[config.mk]
export PLATFORM = asap7
export DESIGN_NAME = clk_src_select_ctrl
export DESIGN_NICKNAME = d
export VERILOG_FILES = /design/src/rtl/clk_src_select_ctrl.sv
export SDC_FILE = /design/constraint.sdc
export NUM_CORES = 1
export LEC_CHECK = 0
export ABC_CLOCK_PERIOD_IN_PS = 410
export BUFFER_PORTS_ARGS = -buffer_cell BUFx2_ASAP7_75t_R
export CAP_MARGIN = 10
export CORE_ASPECT_RATIO = 0.7
export CORE_MARGIN = 2
export CORE_UTILIZATION = 45
export CORNER = TC
export DETAILED_ROUTE_END_ITERATION = 16
export GPL_TIMING_DRIVEN = 0
export PLACE_DENSITY = 0.77
export SLEW_MARGIN = 20
export SYNTH_ARGS = -nofsm -noshare
export SYNTH_HDL_FRONTEND = slang
export SYNTH_SLANG_ARGS = --single-unit
[constraint.sdc]
# times in ps, capacitances in fF
create_clock -name clk -period 410 [get_ports clk]
set_input_delay 82 -clock clk [delete_from_list [all_inputs] [get_ports clk]]
set_output_delay 82 -clock clk [all_outputs]
set_load 3 [all_outputs]
[src/rtl/clk_src_select_ctrl.sv]
// Glitch-free clock source selection controller.
// Synchronises per-source health, qualifies each source with a holdoff counter, and drives a
// one-hot select for a BUFGCTRL-style mux chain with a dead gap between deselect and select.
// Optional feature: define CLK_SEL_STATS_EN to enable the saturating switch_count statistic;
// otherwise switch_count is tied to zero.
module clk_src_select_ctrl #(
  parameter int unsigned N_SRC          = 2,
  parameter int unsigned SYNC_STAGES    = 2,
  parameter int unsigned HOLDOFF_CYCLES = 1024,
  parameter int unsigned SWITCH_GAP     = 8
) (
  input  logic                       clk,
  input  logic                       rst,
  input  logic [N_SRC-1:0]           src_ok,
  input  logic                       force_en,
  input  logic [$clog2(N_SRC)-1:0]   force_sel,
  output logic [N_SRC-1:0]           sel_onehot,
  output logic [$clog2(N_SRC)-1:0]   active_src,
  output logic                       no_src,
  output logic                       switching,
  output logic                       force_fault,
  output logic [15:0]                switch_count
);

  localparam int unsigned SEL_W = $clog2(N_SRC);
  localparam int unsigned PAD_W = 1 << SEL_W;
  localparam int unsigned CNT_W = $clog2(HOLDOFF_CYCLES + 1);
  localparam int unsigned GAP_W = $clog2(SWITCH_GAP + 1);
  localparam logic [CNT_W-1:0] HOLD     = CNT_W'(HOLDOFF_CYCLES);
  localparam logic [GAP_W-1:0] GAP_LAST = GAP_W'(SWITCH_GAP - 1);

  typedef enum logic [1:0] {StNone, StGap, StActive} state_e;

  logic [N_SRC-1:0] sync_q [SYNC_STAGES];
  logic [N_SRC-1:0] ok_s;
  logic [CNT_W-1:0] cnt_q  [N_SRC];
  logic [N_SRC-1:0] stable;
  // Padded to the full index range so any force_sel / active_src value indexes safely;
  // entries beyond N_SRC read as zero, which also covers the force_sel < N_SRC check.
  logic [PAD_W-1:0] stable_pad;
  logic [PAD_W-1:0] ok_pad;
  logic             auto_valid;
  logic [SEL_W-1:0] auto_idx;
  logic             force_ok;
  logic             tgt_valid;
  logic [SEL_W-1:0] tgt_idx;
  logic             gap_done;

  state_e           state_q;
  logic [GAP_W-1:0] gap_q;

  assign ok_s = sync_q[SYNC_STAGES-1];

  // Multi-flop synchroniser for the asynchronous health inputs.
  always_ff @(posedge clk or posedge rst) begin
    if (rst) begin
      for (int s = 0; s < SYNC_STAGES; s++) sync_q[s] <= '0;
    end else begin
      sync_q[0] <= src_ok;
      for (int s = 1; s < SYNC_STAGES; s++) sync_q[s] <= sync_q[s-1];
    end
  end

  // Per-source holdoff counters: any synced drop restarts qualification.
  always_ff @(posedge clk or posedge rst) begin
    if (rst) begin
      for (int i = 0; i < N_SRC; i++) cnt_q[i] <= '0;
    end else begin
      for (int i = 0; i < N_SRC; i++) begin
        if (!ok_s[i]) begin
          cnt_q[i] <= '0;
        end else if (cnt_q[i] != HOLD) begin
          cnt_q[i] <= cnt_q[i] + CNT_W'(1);
        end
      end
    end
  end

  // Stability flags and target selection (forced source wins only when valid and stable).
  always_comb begin
    stable     = '0;
    stable_pad = '0;
    ok_pad     = '0;
    auto_valid = 1'b0;
    auto_idx   = '0;
    for (int i = 0; i < N_SRC; i++) stable[i] = (cnt_q[i] == HOLD);
    stable_pad[N_SRC-1:0] = stable;
    ok_pad[N_SRC-1:0]     = ok_s;
    for (int i = N_SRC - 1; i >= 0; i--) begin
      if (stable[i]) begin
        auto_valid = 1'b1;
        auto_idx   = SEL_W'(i);
      end
    end
    force_ok  = force_en && stable_pad[force_sel];
    tgt_valid = force_ok || auto_valid;
    tgt_idx   = force_ok ? force_sel : auto_idx;
    gap_done  = (gap_q == GAP_LAST);
  end

  // Registered force fault flag.
  always_ff @(posedge clk or posedge rst) begin
    if (rst) begin
      force_fault <= 1'b0;
    end else begin
      force_fault <= force_en && !force_ok;
    end
  end

  // Selection FSM; active_src doubles as the current-source register.
  always_ff @(posedge clk or posedge rst) begin
    if (rst) begin
      state_q    <= StNone;
      gap_q      <= '0;
      sel_onehot <= '0;
      active_src <= '0;
      no_src     <= 1'b1;
      switching  <= 1'b0;
    end else begin
      case (state_q)
        StNone: begin
          if (tgt_valid) begin
            state_q   <= StGap;
            gap_q     <= '0;
            switching <= 1'b1;
          end
        end
        StActive: begin
          // Failover on loss of the current source takes priority but shares the same gap.
          if (!ok_pad[active_src] || (tgt_valid && (tgt_idx != active_src))) begin
            state_q    <= StGap;
            gap_q      <= '0;
            sel_onehot <= '0;
            no_src     <= 1'b1;
            switching  <= 1'b1;
          end
        end
        StGap: begin
          if (gap_done) begin
            switching <= 1'b0;
            if (tgt_valid) begin
              state_q    <= StActive;
              sel_onehot <= N_SRC'(1) << tgt_idx;
              active_src <= tgt_idx;
              no_src     <= 1'b0;
            end else begin
              state_q <= StNone;
            end
          end else begin
            gap_q <= gap_q + GAP_W'(1);
          end
        end
        default: begin
          state_q    <= StNone;
          sel_onehot <= '0;
          no_src     <= 1'b1;
          switching  <= 1'b0;
        end
      endcase
    end
  end

`ifdef CLK_SEL_STATS_EN
  logic [15:0] switch_count_q;

  // Count completed GAP->ACTIVE transitions, saturating.
  always_ff @(posedge clk or posedge rst) begin
    if (rst) begin
      switch_count_q <= 16'h0000;
    end else if ((state_q == StGap) && gap_done && tgt_valid && (switch_count_q != 16'hFFFF)) begin
      switch_count_q <= switch_count_q + 16'd1;
    end
  end

  assign switch_count = switch_count_q;
`else
  assign switch_count = 16'h0000;
`endif

endmodule

==> results.sh, run 1 <==
export IMPL_post_place_cells=289
export IMPL_n_antenna_cell=0
export IMPL_vias=1683
export IMPL_grt_util_all_layers=0.03965
export IMPL_yosysTopAreaCell="DFFASRHQNx1"
export IMPL_grt_start_max_net_pins=38
export IMPL_internal_power_w=0.00009975
export IMPL_grt_pass1_vias=1523
export IMPL_p_total_w=0.0001471
export IMPL_drv_slew=0
export IMPL_critical_path_class="reg -> reg"
export IMPL_core_sq_um=57.34
export IMPL_clock_latency_ps=52
export IMPL_syn_area_per_cell_sq_um=0.1508
export IMPL_vdd_ir_drop_worst_uv=2269
export IMPL_synth_main_ff_cell="DFFASRHQNx1"
export IMPL_synth_simple_gate_area_frac=0.2233
export IMPL_critPathCaptureType="register"
export IMPL_p_seq_frac=0.493
export IMPL_cts_buffers=5
export IMPL_synthTopCellsByArea="DFFASRHQNx1 51%, BUFx2 5.1%, AND3x1 4.5%"
export IMPL_finalHoldViolCount=0
export IMPL_syn_cell_area_sq_um=27.29
export IMPL_grt_pass1_wl_um=723
export IMPL_yosysSeqAreaShare=0.5139
export IMPL_worstPathRequired_ps=451
export IMPL_syn_inst=181
export IMPL_wl_m4_um=44
export IMPL_fin_nets=256
export IMPL_critPathArrivalTime_ps=368
export IMPL_routed_wl_um=437
export IMPL_hpwl_um=335.9
export IMPL_die_area_sq_um=139.9
export IMPL_synth_common_cells="37 x DFFASRHQNx1, 21 x INVx1, 19 x BUFx2, 14 x AND3x1"
export IMPL_postPlaceCellArea_sq_um=31.68
export IMPL_synth_fa_ha_area_frac=0
export IMPL_fin_crit_sh=0.7981
export IMPL_async_flop_share=1.000
export IMPL_final_cells=296
export IMPL_critPathMaxFanout=7
export IMPL_synthXorXnorAreaFrac=0.05983
export IMPL_period_needed_ps=327.2
export IMPL_crit_top_cell="OR3x1"
export IMPL_p_per_area_nw_per_um2=4555
export IMPL_routedWlPerCell_um=1.476
export IMPL_setup_viol=0
export IMPL_postCtsSetupRepairBufs=0
export IMPL_dr_wl_m3_um=184
export IMPL_clock_power_share=0.378
export IMPL_ys_warn_count=1
export IMPL_cpPeakStageDelay_ps=89
export IMPL_relSlewSlack=0.4933
export IMPL_cts_tree="done"
export IMPL_port_buffers=11
export IMPL_yosys_area_top_type_share=0.5139
export IMPL_clkTransAtPathRegs_ps=32
export IMPL_gp_congestion=0.5248
export IMPL_hold_buffers=0
export IMPL_cp_cell_sequence="OR4x1, OR3x1, OR3x1, OR3x1, XNOR2x1, AND2x4"
export IMPL_initial_core_util=0.4760
export IMPL_cts_max_path_buffers=2
export IMPL_rsz0062_at_grt="no"
export IMPL_cts_resized=0
export IMPL_cts_root_buf="BUFx2"
export IMPL_power_switching_w=0.00004734
export IMPL_overflow=0
export IMPL_max_freq_mhz=3056
export IMPL_switching_share=0.3218
export IMPL_p_leak_nw=23.58
export IMPL_drive_gt1_frac=0.2680
export IMPL_syn_to_final_growth_pct=18.32
export IMPL_synth_comb_area_leader="simple AND/OR/NAND/NOR gates"
export IMPL_die_w_um=13.31
export IMPL_pwr_share_comb=0.129
export IMPL_fin_setup_tns_ps=0
export IMPL_dr_pass1_iters=2
export IMPL_synth_compound_area_share=0.1154
export IMPL_drtIter0Drc=41
export IMPL_synth_most_common_cell="DFFASRHQNx1"
export IMPL_outcome="finished clean"
export IMPL_synth_seq_cells=37
export IMPL_cts_sinks=37
export IMPL_worst_slew_pin_slew_ps=162.1
export IMPL_die_y_um=10.52
export IMPL_htreeDepth=2
export IMPL_route_layer_m2_wl_um=201
export IMPL_start_kind="register"
export IMPL_via_per_inst=5.686
export IMPL_critical_path_slowest_cell="DFFASRHQNx1"
export IMPL_synth_cell_types=27
export IMPL_hold_path_class="in -> reg"
export IMPL_maxCapViolCount=0
export IMPL_io_pins=28
export IMPL_fin_area_sq_um=32.29
export IMPL_skew_ps=4.550
export IMPL_rows=23
export IMPL_drcViolationCount=0
export IMPL_ant_nets=0
critical path, delay by kind of cell (launching register included):
family	cells	cell delay, ps
AND/OR/NAND/NOR	5	209
XOR/XNOR	1	16
flip-flops	1	89
area by class of cell:
cell class	instances	area (sq um)
well taps	46	1.341
repair buffers	11	0.8019
tie cells	53	2.318
clock buffers	7	0.6124
inverters	21	0.9331
flip-flops and latches	37	14.03
multi-input cells	102	10.88
fillers	311	25.05
plain buffers	19	1.385
metrics by stage:
step	util	setup slack (ps)	hold WS (ps)
6_report	0.5632	82.79	25.03
5_1_grt	0.5632	73.08	19.20
4_1_cts	0.5632	82.28	23.22
3_5_place_dp	0.5525	85.66	47.99
3_3_place_gp	0.5523	87.18	46.75
2_1_floorplan	-	100.3	46.63
power by group through the flow:
stage / Clock (W) / Combinational (W) / Sequential [W]
after detailed placement: 0 / 0.0000187 / 0.0000749
after floorplan: 0 / 0.0000165 / 0.0000745
final: 0.0000556 / 0.0000190 / 0.0000725
after global routing: 0.0000602 / 0.0000203 / 0.0000727
after global placement: 0 / 0.0000185 / 0.0000749
after CTS: 0.0000565 / 0.0000187 / 0.0000725
sequential cells by signal (all words and copies together), names as in the netlist, 2 cells and up:
| name | count |
|---|---|
| cnt_q | 22 |
| gap_q | 4 |
| ok_pad | 2 |
| sel_onehot | 2 |
| state_q | 2 |
| sync_q | 2 |
final timing paths:
path | slack, ps | cells after the start | end | from
setup reg to reg | 83 | 6 | cnt_q[21] | cnt_q[11]
hold / removal | 25 | 1 | sync_q[3] | src_ok[1]
setup / recovery | 83 | 6 | cnt_q[21] | cnt_q[11]
hold reg to reg | 45 | 1 | ok_pad[1] | sync_q[3]
min in group asynchronous | 62 | 2 | sync_q[3] | rst
max in group asynchronous | 271 | 2 | no_src | rst
cell usage in the layout (no fill, tap or decap):
| master | Yosys | layout |
|---|---|---|
| XOR2x2 | 7 | 7 |
| BUFx2 | 19 | 36 |
| NAND2x1 | 11 | 11 |
| OR5x1 | 1 | 1 |
| AND5x1 | 1 | 1 |
| AND5x2 | 1 | 1 |
| AOI211x1 | 2 | 2 |
| AND2x2 | 11 | 11 |
| OR3x1 | 10 | 10 |
| AO32x1 | 4 | 4 |
| INVx2 | 0 | 1 |
| AND3x1 | 14 | 14 |
| AND2x4 | 2 | 2 |
| OA211x2 | 1 | 1 |
| OAI21x1 | 10 | 10 |
| XNOR2x2 | 1 | 1 |
| AOI21x1 | 1 | 1 |
| OR4x1 | 3 | 3 |
| NOR2x1 | 3 | 3 |
| BUFx8 | 0 | 1 |
| AO21x1 | 6 | 6 |
| OR2x2 | 2 | 2 |
| XNOR2x1 | 2 | 2 |
| TIELOx1 | 1 | 16 |
| AND4x1 | 5 | 5 |
| TIEHIx1 | 1 | 37 |
| OA21x2 | 4 | 4 |
| DFFASRHQNx1 | 37 | 37 |
| INVx1 | 21 | 20 |
routing by layer:
| layer | track usage | part of all wire |
|---|---|---|
| M2 | 0.09801 | 0.46 |
| M7 | 0 | 0 |
| M3 | 0.06255 | 0.42 |
| M6 | 0 | 0 |
| M4 | 0.02530 | 0.10 |
| M5 | 0.01054 | 0.016 |
logic make-up (layout without fill, tap and decap cells):
family                 count (synthesis)  in the layout
AO/OA/AOI/OAI                         28             28
buffers and inverters                 40             58
AND/OR/NAND/NOR                       64             64
other                                  2             53
flip-flops                            37             37
XOR/XNOR                              10             10
(Power assumes the default switching activity.)
==> run 2: changes to the inputs <==
--- a/config.mk
+++ b/config.mk
@@ -5,7 +5,7 @@
 export SDC_FILE = /design/constraint.sdc
 export NUM_CORES = 1
 export LEC_CHECK = 0
-export ABC_CLOCK_PERIOD_IN_PS = 410
+export ABC_CLOCK_PERIOD_IN_PS = 270
 export BUFFER_PORTS_ARGS = -buffer_cell BUFx2_ASAP7_75t_R
 export CAP_MARGIN = 10
 export CORE_ASPECT_RATIO = 0.7
@@ -14,7 +14,7 @@
 export CORNER = TC
 export DETAILED_ROUTE_END_ITERATION = 16
 export GPL_TIMING_DRIVEN = 0
-export PLACE_DENSITY = 0.77
+export PLACE_DENSITY = 0.8
 export SLEW_MARGIN = 20
 export SYNTH_ARGS = -nofsm -noshare
 export SYNTH_HDL_FRONTEND = slang
==> constraint.sdc (replaced) <==
# times in ps, capacitances in fF
create_clock -name clk -period 270 [get_ports clk]
set_input_delay 54 -clock clk [delete_from_list [all_inputs] [get_ports clk]]
set_output_delay 54 -clock clk [all_outputs]
set_load 3 [all_outputs]
==> results.sh, run 2 (same netlist as run 1, synthesis figures left out) <==
export IMPL_rows=23
export IMPL_drv_slew=0
export IMPL_top_usage_layer="M2"
export IMPL_drtIter0Drc=70
export IMPL_port_buffers=11
export IMPL_rsz0062_at_grt="yes"
export IMPL_setup_viol=13
export IMPL_critPathMaxFanout=5
export IMPL_fill_cells=289
export IMPL_multi_input_area_sq_um=11.12
export IMPL_seq_area_sq_um=14.03
export IMPL_reg_top3="cnt_q (22), gap_q (4)"
export IMPL_period_needed_ps=295.3
export IMPL_grt_pass1_wl_um=765
export IMPL_via_per_inst=5.641
export IMPL_fin_util=0.6166
export IMPL_skew_ps=4.433
export IMPL_n_antenna_cell=0
export IMPL_largest_reg_flops=22
export IMPL_core_sq_um=57.34
export IMPL_ant_nets=0
export IMPL_setup_ws_ps=-25.32
export IMPL_globalRoutem4Util=0.02277
export IMPL_top_register="cnt_q"
export IMPL_gp_congestion=0.5237
export IMPL_cp_cell_sequence="BUFx3, AND4x1, NAND2x1, OR5x1, AOI211x1, AO21x2, AO32x1"
export IMPL_grt_pass1_vias=1585
export IMPL_overflow=0
export IMPL_critical_path_class="reg -> reg"
export IMPL_worstPathRequired_ps=310
export IMPL_critPathArrivalTime_ps=335
export IMPL_initial_core_util=0.4760
export IMPL_layout_common_cells="37 x BUFx2, 37 x DFFASRHQNx1, 37 x TIEHIx1"
export IMPL_grt_util_all_layers=0.04109
export IMPL_die_area_sq_um=139.9
export IMPL_timing_hold_ws_ps=12.74
export IMPL_cts_root_buf="BUFx2"
export IMPL_clock_latency_ps=53
export IMPL_routed_wl_um=479
export IMPL_drive_gt1_frac=0.3536
export IMPL_p_leak_nw=29.47
export IMPL_syn_to_final_growth_pct=29.54
export IMPL_crit_family="simple AND/OR/NAND/NOR gates"
export IMPL_dr_pass1_iters=2
export IMPL_fin_crit_sh=1.094
export IMPL_grtUsagem2=0.1069
export IMPL_crit_start="cnt_q[1]"
export IMPL_cts_buffers=5
export IMPL_post_place_cells=289
export IMPL_io_pins=28
export IMPL_hpwl_um=333
export IMPL_max_freq_mhz=3386
export IMPL_drcViolationCount=0
export IMPL_critical_path_slowest_cell="DFFASRHQNx1"
export IMPL_critPathCaptureType="register"
export IMPL_final_cells=326
export IMPL_die_y_um=10.52
export IMPL_rr_startpoint="cnt_q[1]"
export IMPL_p_per_area_nw_per_um2=7306
export IMPL_start_kind="register"
export IMPL_finalHoldViolCount=0
export IMPL_violations="negative setup slack"
export IMPL_maxCapViolCount=0
export IMPL_hold_path_class="in -> reg"
export IMPL_clkTransAtPathRegs_ps=35
export IMPL_grt_start_max_net_pins=38
export IMPL_path_buf_inv=1
export IMPL_p_total_w=0.0002583
export IMPL_cts_tree="done"
export IMPL_cts_sinks=37
export IMPL_vdd_ir_drop_worst_uv=3343
export IMPL_die_w_um=13.31
export IMPL_worst_slew_pin_slew_ps=165.2
export IMPL_cts_max_path_buffers=2
export IMPL_vias=1839
export IMPL_fin_setup_tns_ps=-183.3
export IMPL_grt_use_m3=0.06517
export IMPL_outcome="complete, but fails checks"
export IMPL_hp_start="src_ok[0]"
export IMPL_cpPeakStageDelay_ps=70
export IMPL_htreeDepth=2
export IMPL_routedWlPerCell_um=1.469
export IMPL_fin_nets=285
export IMPL_relSlewSlack=0.4838
run 2: cell types whose count changed in the layout (fill, tap and decap cells not counted), sizes merged:
cell | previous run | this run
BUF | 37 | 67
run 2: path summary, 6_finish.rpt:
check                      cells past startpoint         to  slack (ps)
max reg2reg                                    7   gap_q[2]         -25
max                                            7   gap_q[2]         -25
min reg2reg                                    1  ok_pad[1]          44
min in group asynchronous                      2   cnt_q[8]          33
max in group asynchronous                      2     no_src         158
min                                            2  sync_q[2]          13
run 2: worst reg2reg max path, stage by stage (launching register included):
cell,delay [ps]
DFFASRHQNx1,70
BUFx3,25
AND4x1,38
NAND2x1,15
OR5x1,45
AOI211x1,30
AO21x2,32
AO32x1,27
run 2: cell type report:
class                   instances  share of cell area
repair buffers                 40             0.09361
well taps                      46             0.03794
plain buffers                  19             0.03918
multi-input cells             102              0.3146
flip-flops and latches         37              0.3967
clock buffers                   8             0.02598
tie cells                      53             0.06557
inverters                      21             0.02639
run 2: what timing repair did:
action                                  in CTS  in global routing
resized for setup                            0                  1
hold buffers                                 2                  0
pin swaps                                   17                 10
hold endpoints to repair                     2                  0
setup buffers                               22                  5
endpoints found under the setup margin      14                 15
run 2: routing by layer:
layer	vias up	routed length, um
M2	992	213
M5	0	4
M3	105	206
M1	731	-
M6	0	0
M7	-	0
M4	11	55
run 2: per-stage QoR:
step	area, sq um	setup WS [ps]
2_1_floorplan	29.71	-39.43
3_3_place_gp	31.86	-52.32
3_5_place_dp	31.87	-53.44
4_1_cts	34.86	-28.53
5_1_grt	35.36	-33.90
6_report	35.36	-25.32
run 2: power by group:
| part | internal [W] | switching, W | total (W) |
|---|---|---|---|
| registers | 0.000106 | 0.00000243 | 0.000108 |
| logic | 0.0000158 | 0.0000219 | 0.0000376 |
| clock network | 0.0000590 | 0.0000533 | 0.000112 |
==> run 3: changes to the inputs <==
--- a/config.mk
+++ b/config.mk
@@ -5,7 +5,7 @@
 export SDC_FILE = /design/constraint.sdc
 export NUM_CORES = 1
 export LEC_CHECK = 0
-export ABC_CLOCK_PERIOD_IN_PS = 270
+export ABC_CLOCK_PERIOD_IN_PS = 320
 export BUFFER_PORTS_ARGS = -buffer_cell BUFx2_ASAP7_75t_R
 export CAP_MARGIN = 10
 export CORE_ASPECT_RATIO = 0.7
@@ -14,7 +14,7 @@
 export CORNER = TC
 export DETAILED_ROUTE_END_ITERATION = 16
 export GPL_TIMING_DRIVEN = 0
-export PLACE_DENSITY = 0.8
+export PLACE_DENSITY = 0.77
 export SLEW_MARGIN = 20
 export SYNTH_ARGS = -nofsm -noshare
 export SYNTH_HDL_FRONTEND = slang
==> constraint.sdc (replaced) <==
# times in ps, capacitances in fF
create_clock -name clk -period 320 [get_ports clk]
set_input_delay 48 -clock clk [delete_from_list [all_inputs] [get_ports clk]]
set_output_delay 48 -clock clk [all_outputs]
set_load 3 [all_outputs]
==> results.sh, run 3 (same netlist as run 1, synthesis figures left out) <==
export IMPL_die_area_sq_um=139.9
export IMPL_overflow=0
export IMPL_cpPeakStageDelay_ps=75
export IMPL_worstPathRequired_ps=357
export IMPL_post_place_cells=289
export IMPL_dr_pass1_iters=2
export IMPL_critPathArrivalTime_ps=348
export IMPL_die_y_um=10.52
export IMPL_via_per_inst=5.630
export IMPL_cts_buffers=5
export IMPL_setup_ws_ps=8.805
export IMPL_vias=1717
export IMPL_maxCapViolCount=0
export IMPL_grt_util_all_layers=0.03995
export IMPL_cts_tree="done"
export IMPL_period_needed_ps=311.2
export IMPL_worst_slew_pin_slew_ps=160.1
export IMPL_grt_pass1_vias=1536
export IMPL_cp_cell_sequence="OR3x1, OR3x1, OR4x1, OR3x1, XNOR2x1, AND2x4"
export IMPL_final_cells=305
export IMPL_fin_nets=265
export IMPL_initial_core_util=0.4760
export IMPL_critPathMaxFanout=4
export IMPL_fin_util=0.5764
export IMPL_ant_nets=0
export IMPL_final_common_cell="BUFx2"
export IMPL_die_w_um=13.31
export IMPL_grt_pass1_wl_um=730
export IMPL_relSlewSlack=0.4996
export IMPL_fin_crit_sh=0.9725
export IMPL_rsz0062_at_grt="no"
export IMPL_dr_wl_m3_um=185
export IMPL_grt_start_max_net_pins=38
export IMPL_largest_reg_flops=22
export IMPL_htreeDepth=2
export IMPL_routed_wl_um=444
export IMPL_n_antenna_cell=0
export IMPL_cts_sinks=37
export IMPL_port_buffers=11
export IMPL_critPathCaptureType="register"
export IMPL_crit_top_cell="OR3x1"
export IMPL_reg_top3="cnt_q (22), gap_q (4)"
export IMPL_vdd_ir_drop_worst_uv=2965
export IMPL_drv_slew=0
export IMPL_critical_path_slowest_cell="DFFASRHQNx1"
export IMPL_rows=23
export IMPL_gp_congestion=0.5248
export IMPL_core_sq_um=57.34
export IMPL_clock_latency_ps=52
export IMPL_hpwl_um=335.9
export IMPL_wl_m4_um=48
export IMPL_io_pins=28
export IMPL_drtIter0Drc=43
export IMPL_critical_path_class="reg -> reg"
export IMPL_max_freq_mhz=3213
export IMPL_finalHoldViolCount=0
export IMPL_start_kind="register"
export IMPL_drive_gt1_frac=0.2934
export IMPL_outcome="finished clean"
export IMPL_skew_ps=4.552
export IMPL_route_layer_m2_wl_um=202
export IMPL_cts_max_path_buffers=2
export IMPL_cts_root_buf="BUFx2"
export IMPL_p_per_area_nw_per_um2=5812
export IMPL_clkTransAtPathRegs_ps=31
export IMPL_top_register="cnt_q"
export IMPL_p_leak_nw=24.70
export IMPL_syn_to_final_growth_pct=21.10
export IMPL_fill_cells=303
export IMPL_pre_cts_ws_ps=-4.335
export IMPL_drcViolationCount=0
export IMPL_hold_path_class="in -> reg"
export IMPL_layout_common_cells="38 x BUFx2, 37 x DFFASRHQNx1, 37 x TIEHIx1"
export IMPL_setup_viol=0
export IMPL_routedWlPerCell_um=1.456
run 3: where the power goes:
group,leakage [nW],total [W],switching [W],internal [W]
Combinational,18.2,0.0000293,0.0000173,0.0000120
Sequential,5.82,0.0000918,0.00000231,0.0000895
Clock,0.648,0.0000711,0.0000416,0.0000294
Total,24.7,0.000192,0.0000612,0.000131
run 3: metal layers:
| layer | share of wire | vias up | track usage |
|---|---|---|---|
| M1 | - | 688 | - |
| M7 | 0 | - | 0 |
| M4 | 0.11 | 16 | 0.02473 |
| M5 | 0.016 | 0 | 0.01054 |
| M3 | 0.42 | 78 | 0.06343 |
| M2 | 0.45 | 935 | 0.09902 |
| M6 | 0 | 0 | 0 |
run 3: worst max-delay path, delay by kind of cell (launching register included):
family / cells / cell delay [ps]
AND/OR/NAND/NOR: 5 / 204
XOR/XNOR: 1 / 16
flip-flops: 1 / 75
run 3: layout make-up:
cell class,instances,area [sq um],area share
clock buffers,7,0.6124,0.01853
tie cells,53,2.318,0.07014
inverters,21,0.9331,0.02823
repair buffers,20,1.560,0.04720
plain buffers,19,1.385,0.04191
multi-input cells,102,10.88,0.3291
flip-flops and latches,37,14.03,0.4244
well taps,46,1.341,0.04058
run 3: repair_timing:
action / CTS / global route
endpoints found under the setup margin: 2 / 2
resized for setup: 0 / 0
endpoints found under the hold margin: 2 / 0
setup buffers: 2 / 5
hold buffers: 2 / 0
pin swaps: 0 / 1
run 3: through the flow:
step	power (W)	cell area, sq um	setup TNS (ps)	hold WS, ps
floorplan	0.0001167	29.52	0	37.62
global placement	0.0001197	31.67	-2.821	46.75
detailed placement	0.0001199	31.68	-4.335	47.99
CTS	0.0001904	32.62	0	6.006
global route	0.0002002	33.05	0	2.609
finish	0.0001921	33.05	0	8.028
run 3: final timing paths:
check	cells past startpoint	startpoint	slack, ps	endpoint
setup / recovery	6	cnt_q[1]	9	cnt_q[10]
hold / removal	2	src_ok[1]	8	sync_q[3]
setup reg to reg	6	cnt_q[1]	9	cnt_q[10]
hold reg to reg	1	sync_q[3]	45	ok_pad[1]
max in group asynchronous	2	rst	216	no_src
min in group asynchronous	2	rst	28	sync_q[3]
